## src/rtl/hazard_ctrl_if.sv

```systemverilog
// rtl/hazard_ctrl_if.sv - hazard controller pipeline-side signal bundle
// master = pipeline/decoder side, slave = hazard_ctrl
interface hazard_ctrl_if #(
  parameter int REG_W = 5
);
  logic [REG_W-1:0] id_ra1;
  logic [REG_W-1:0] id_ra2;
  logic             id_uses_ra2;
  logic             ex_memread;
  logic [REG_W-1:0] ex_rd;
  logic             mem_branch_taken;
  logic             mem_access;
  logic             dmem_ready;
  logic             pc_write;
  logic             ifid_write;
  logic             idex_bubble;
  logic             flush;
  logic             pipe_freeze;
  logic             mem_timeout;
  logic [1:0]       state;

  modport master (
    output id_ra1, id_ra2, id_uses_ra2, ex_memread, ex_rd,
           mem_branch_taken, mem_access, dmem_ready,
    input  pc_write, ifid_write, idex_bubble, flush, pipe_freeze,
           mem_timeout, state
  );

  modport slave (
    input  id_ra1, id_ra2, id_uses_ra2, ex_memread, ex_rd,
           mem_branch_taken, mem_access, dmem_ready,
    output pc_write, ifid_write, idex_bubble, flush, pipe_freeze,
           mem_timeout, state
  );
endinterface

```

## src/rtl/hazard_ctrl.sv

```systemverilog
// rtl/hazard_ctrl.sv - LEGv8 hazard/freeze controller with hung-memory trap
// Optional performance counters enabled by macro HAZARD_PERF_EN.
module hazard_ctrl #(
  parameter int REG_W    = 5,
  parameter int WAIT_MAX = 15,
  parameter int CNT_W    = 8
) (
  input  logic        clk,
  input  logic        reset,
  hazard_ctrl_if.slave hif
`ifdef HAZARD_PERF_EN
  ,
  output logic [31:0] perf_stall_cnt,
  output logic [31:0] perf_flush_cnt,
  output logic [31:0] perf_freeze_cnt
`endif
);

  typedef enum logic [1:0] {
    S_RUN  = 2'b00,
    S_WAIT = 2'b01,
    S_TRAP = 2'b10
  } state_t;

  localparam logic [CNT_W-1:0] WAIT_LIM = CNT_W'(WAIT_MAX);
  localparam logic [REG_W-1:0] XZR      = {REG_W{1'b1}};

  state_t           state_q;
  logic [CNT_W-1:0] wait_cnt;
  logic             timeout_q;

  logic load_use;
  logic mem_stall;
  logic pc_w, ifid_w, bubble, flush_w, freeze;

  always_comb begin
    load_use  = hif.ex_memread && (hif.ex_rd != XZR) &&
                ((hif.ex_rd == hif.id_ra1) ||
                 (hif.id_uses_ra2 && (hif.ex_rd == hif.id_ra2)));
    mem_stall = hif.mem_access && !hif.dmem_ready;

    // RUN rules, priority freeze > flush > load-use stall
    pc_w    = 1'b1;
    ifid_w  = 1'b1;
    bubble  = 1'b0;
    flush_w = 1'b0;
    freeze  = 1'b0;
    if (mem_stall) begin
      pc_w   = 1'b0;
      ifid_w = 1'b0;
      freeze = 1'b1;
    end else if (hif.mem_branch_taken) begin
      flush_w = 1'b1;
    end else if (load_use) begin
      pc_w   = 1'b0;
      ifid_w = 1'b0;
      bubble = 1'b1;
    end

    // WAIT with ready falls through to the RUN rules; TRAP and 11 freeze
    if ((state_q == S_WAIT && !hif.dmem_ready) ||
        (state_q != S_RUN && state_q != S_WAIT)) begin
      pc_w    = 1'b0;
      ifid_w  = 1'b0;
      bubble  = 1'b0;
      flush_w = 1'b0;
      freeze  = 1'b1;
    end
  end

  assign hif.pc_write    = pc_w;
  assign hif.ifid_write  = ifid_w;
  assign hif.idex_bubble = bubble;
  assign hif.flush       = flush_w;
  assign hif.pipe_freeze = freeze;
  assign hif.mem_timeout = timeout_q | state_q[1];
  assign hif.state       = state_q;

  always_ff @(posedge clk or negedge reset) begin
    if (!reset) begin
      state_q   <= S_RUN;
      wait_cnt  <= '0;
      timeout_q <= 1'b0;
    end else begin
      case (state_q)
        S_RUN: begin
          if (mem_stall) begin
            state_q  <= S_WAIT;
            wait_cnt <= CNT_W'(1);
          end
        end
        S_WAIT: begin
          if (hif.dmem_ready) begin
            state_q  <= S_RUN;
            wait_cnt <= '0;
          end else if (wait_cnt < WAIT_LIM) begin
            wait_cnt <= wait_cnt + 1'b1;
          end else begin
            state_q   <= S_TRAP;
            timeout_q <= 1'b1;
          end
        end
        default: begin
          state_q   <= S_TRAP;
          timeout_q <= 1'b1;
        end
      endcase
    end
  end

`ifdef HAZARD_PERF_EN
  always_ff @(posedge clk or negedge reset) begin
    if (!reset) begin
      perf_stall_cnt  <= '0;
      perf_flush_cnt  <= '0;
      perf_freeze_cnt <= '0;
    end else if (!state_q[1]) begin
      perf_stall_cnt  <= perf_stall_cnt  + {31'd0, bubble};
      perf_flush_cnt  <= perf_flush_cnt  + {31'd0, flush_w};
      perf_freeze_cnt <= perf_freeze_cnt + {31'd0, freeze};
    end
  end
`endif

endmodule

```

## src/flat_wrapper.sv

```systemverilog
// flat-port wrapper written by rule: the top's interface ports become plain ports
module hazard_ctrl_flat 
#(
  parameter int REG_W    = 5,
  parameter int WAIT_MAX = 15,
  parameter int CNT_W    = 8
)
  (clk, reset, hif_id_ra1, hif_id_ra2, hif_id_uses_ra2, hif_ex_memread, hif_ex_rd, hif_mem_branch_taken, hif_mem_access, hif_dmem_ready, hif_pc_write, hif_ifid_write, hif_idex_bubble, hif_flush, hif_pipe_freeze, hif_mem_timeout, hif_state);
  hazard_ctrl_if #(.REG_W(REG_W)) hif_i ();
  input  logic clk;
  input  logic reset;
  input wire logic [$bits(hif_i.id_ra1)-1:0] hif_id_ra1;
  input wire logic [$bits(hif_i.id_ra2)-1:0] hif_id_ra2;
  input wire logic [$bits(hif_i.id_uses_ra2)-1:0] hif_id_uses_ra2;
  input wire logic [$bits(hif_i.ex_memread)-1:0] hif_ex_memread;
  input wire logic [$bits(hif_i.ex_rd)-1:0] hif_ex_rd;
  input wire logic [$bits(hif_i.mem_branch_taken)-1:0] hif_mem_branch_taken;
  input wire logic [$bits(hif_i.mem_access)-1:0] hif_mem_access;
  input wire logic [$bits(hif_i.dmem_ready)-1:0] hif_dmem_ready;
  output wire logic [$bits(hif_i.pc_write)-1:0] hif_pc_write;
  output wire logic [$bits(hif_i.ifid_write)-1:0] hif_ifid_write;
  output wire logic [$bits(hif_i.idex_bubble)-1:0] hif_idex_bubble;
  output wire logic [$bits(hif_i.flush)-1:0] hif_flush;
  output wire logic [$bits(hif_i.pipe_freeze)-1:0] hif_pipe_freeze;
  output wire logic [$bits(hif_i.mem_timeout)-1:0] hif_mem_timeout;
  output wire logic [$bits(hif_i.state)-1:0] hif_state;
  assign hif_i.id_ra1 = hif_id_ra1;
  assign hif_i.id_ra2 = hif_id_ra2;
  assign hif_i.id_uses_ra2 = hif_id_uses_ra2;
  assign hif_i.ex_memread = hif_ex_memread;
  assign hif_i.ex_rd = hif_ex_rd;
  assign hif_i.mem_branch_taken = hif_mem_branch_taken;
  assign hif_i.mem_access = hif_mem_access;
  assign hif_i.dmem_ready = hif_dmem_ready;
  assign hif_pc_write = hif_i.pc_write;
  assign hif_ifid_write = hif_i.ifid_write;
  assign hif_idex_bubble = hif_i.idex_bubble;
  assign hif_flush = hif_i.flush;
  assign hif_pipe_freeze = hif_i.pipe_freeze;
  assign hif_mem_timeout = hif_i.mem_timeout;
  assign hif_state = hif_i.state;
  hazard_ctrl #(.REG_W(REG_W), .WAIT_MAX(WAIT_MAX), .CNT_W(CNT_W)) u_core (.clk(clk), .reset(reset), .hif(hif_i));
endmodule
```

## config.mk

```make
export PLATFORM = asap7
export DESIGN_NAME = hazard_ctrl_flat
export DESIGN_NICKNAME = d
export VERILOG_FILES = /design/src/rtl/hazard_ctrl_if.sv /design/src/rtl/hazard_ctrl.sv /design/src/flat_wrapper.sv
export SDC_FILE = /design/constraint.sdc
export NUM_CORES = 1
export LEC_CHECK = 0
export BUFFER_PORTS_ARGS = -buffer_cell BUFx2_ASAP7_75t_R
export CORE_MARGIN = 0.75
export CORE_UTILIZATION = 40
export CORNER = BC
export CTS_CLUSTER_DIAMETER = 8
export DETAILED_ROUTE_END_ITERATION = 10
export GPL_TIMING_DRIVEN = 0
export PLACE_DENSITY = 0.66
export SKIP_LAST_GASP = 1
export SLEW_MARGIN = 10
export SYNTH_ARGS = -nofsm -noshare
export SYNTH_HDL_FRONTEND = slang
export SYNTH_SLANG_ARGS = --single-unit
```

## constraint.sdc

```tcl
# times in ps, capacitances in fF
create_clock -name clk -period 347 [get_ports clk]
set_input_delay 104.1 -clock clk [delete_from_list [all_inputs] [get_ports clk]]
set_output_delay 104.1 -clock clk [all_outputs]
set_load 5 [all_outputs]
```

==> reports/qor.csv <==
metric,value,unit
netlist_area,12.35,sq um
skew,1.731,ps
via_per_inst,5.456,
hold_start,u_core.wait_cnt[6],
finalSetupViolCount,0,
rsz0062_at_grt,false,
drive_above_1_share,47.33,%
syn_area_per_cell,0.1388,sq um
ys_ff_latch,11,
final_cells,171,
vias,933,
clk_latency,30,ps
die_x,7.056,um
hp-class,flop to flop,
rows,20,
hold_ws,40.77,ps
crit_arrival,230,ps
critPathCaptureType,output port,
wl,228,um
first_pass_iters,2,
syn_inst,89,
drc,0,
ys_types,28,
synth_common_cells,"INVx1 (14), DFFASRHQNx1 (11), XNOR2x2 (8)",
nNetsFinal,154,
cts.reportedPaths.clkPinSlew,16,ps
r2r-start,u_core.wait_cnt[0],
max_cap_violations,0,
syn2layout_area_growth,32.00,%
synth_area_leaders,"DFFASRHQNx1 (34%), XNOR2x2 (10%), AND3x1 (5.0%)",
min_path_cells,1,
synthArstFlopShare,100.0,%
initial_core_util,41.52,%
critPathLaunchType,input port,
reg2reg_setup_slack,158,ps
grt_pass1_vias,1052,
grt_pass1_wl,391,um
root_buffer,BUFx2,
portBuffers,29,
cts_hold_buf,0,
first_iter_violations,26,
htree_num_levels,1,
top_level_ports,30,
cts_buffer_depth,2,
slew_headroom,86.91,%
cp.required,243,ps
post-place-cells,168,
ys.flop_type,DFFASRHQNx1,
reg2reg_to,u_core.wait_cnt[2],
min_to,u_core.wait_cnt[6],
power,0.08467,mW
seq_area_frac_synth,33.77,%
fin_crit,334.2,ps
hold_viol_final,0,
routedWlPerCell,1.333,um
crit_type,input port to output port,
cts_buffers,3,
critical_path.startpoint,hif_ex_rd[1],
period_share,96.30,%
cts_tree,done,
finalSetupTns,0,ps
pre_cts_ws,0.8909,ps
groute.usage.overall,6.089,%
ff2ff_path_depth,5,
powerDensity,5195,mW/mm^2
die_h,7.056,um
gp_congestion,0.4784,
slew_viol_final,0,
tightest_slew,41.88,ps
grt-ovfl-total,0,
ant_nets,0,
coreArea,29.74,sq um
layout_setup_ws,12.83,ps
synth_top_area_cell,DFFASRHQNx1,
p_leak,9.105,nW
nFillCells,167,
outcome,completed,
grt_start_max_net_pins,12,
fmax,2993,MHz
yosys_warnings,1,
synth_top_area_share,33.77,%
diodes,0,
post-dp-hpwl,195.2,um
ir_drop,0.002237,V
synthMostInstantiatedCell,INVx1,
crit_fanout,3,
die_area,49.79,sq um
clock_sinks,11,
==> sequential cells by signal, summed over array words and instances, names as in the netlist <==
| signal | cells |
|---|---|
| u_core.hif.state | 2 |
| u_core.timeout_q | 1 |
| u_core.wait_cnt | 8 |
==> logic make-up after synthesis <==
logic type / share of synthesized area [%]
DFF: 33.77
AOI/OAI and AO/OA: 17.59
xor gates and xnor gates: 11.69
other: 0.3542
buffers and inverters: 7.910
and+or+nand+nor: 28.69
==> metal layers <==
| layer | routed length (um) | vias to the layer above | track usage [%] |
|---|---|---|---|
| M4 | 10 | 25 | 2.269 |
| M3 | 121 | 43 | 13.71 |
| M5 | 14 | 0 | 2.870 |
| M7 | 0 | - | 0 |
| M2 | 81 | 488 | 10.76 |
| M1 | - | 377 | - |
| M6 | 0 | 0 | 0 |
==> timing repair <==
item                       CTS  global route
setup buffers                0             0
gates resized for setup      0             1
setup endpoints to repair    0             1
==> cell type report <==
class	count	area [sq um]	area share, %
Multi-Input combinational cell	60	7.159	43.92
Sequential cell	11	4.170	25.58
Timing Repair Buffer	29	2.129	13.06
Tap cell	40	1.166	7.156
Inverter	14	0.6124	3.757
Tie cell	11	0.4811	2.952
Clock buffer	4	0.2916	1.789
Buffer	2	0.2916	1.789
==> placed cells by master, fill, tap and decap left out, types with 3 or more instances in the layout <==
cell type     n
NAND2x1       3
AND3x1        7
BUFx2        32
AND2x2        5
AND5x1        3
INVx1        14
TIEHIx1      11
XNOR2x2       8
NOR2x1        6
AND4x1        3
DFFASRHQNx1  11
AO21x1        4
==> stage by stage <==
stage          util, %  cell area [sq um]
2_1_floorplan        -              12.79
3_3_place_gp     54.02              16.07
3_5_place_dp     54.02              16.07
4_1_cts          55.00              16.36
5_1_grt          54.80              16.30
6_report         54.80              16.30
==> critical path, cell delays in order <==
cell and delay [ps]:
BUFx2 14, XNOR2x2 21, AND5x1 30, AO31x2 21, AOI211x1 15, BUFx2 24
==> report_power, final <==
| group | switching, mW | total, mW | internal (mW) |
|---|---|---|---|
| clock | 0.0166 | 0.0319 | 0.0153 |
| sequential | 0 | 0.0325 | 0.0325 |
| combinational | 0.00857 | 0.0203 | 0.0117 |
| total | 0.0252 | 0.0847 | 0.0595 |
==> how the worst max path moves through the flow <==
stage                                 to  slack (ps)  depth (start not counted)
after floorplan             hif_pc_write           7                          5
after global placement      hif_pc_write           2                          7
after detailed placement    hif_pc_write         0.9                          7
after CTS                   hif_pc_write         0.7                          7
after global routing      hif_ifid_write           9                          6
final                     hif_ifid_write          13                          6
(Power assumes the default switching activity.)
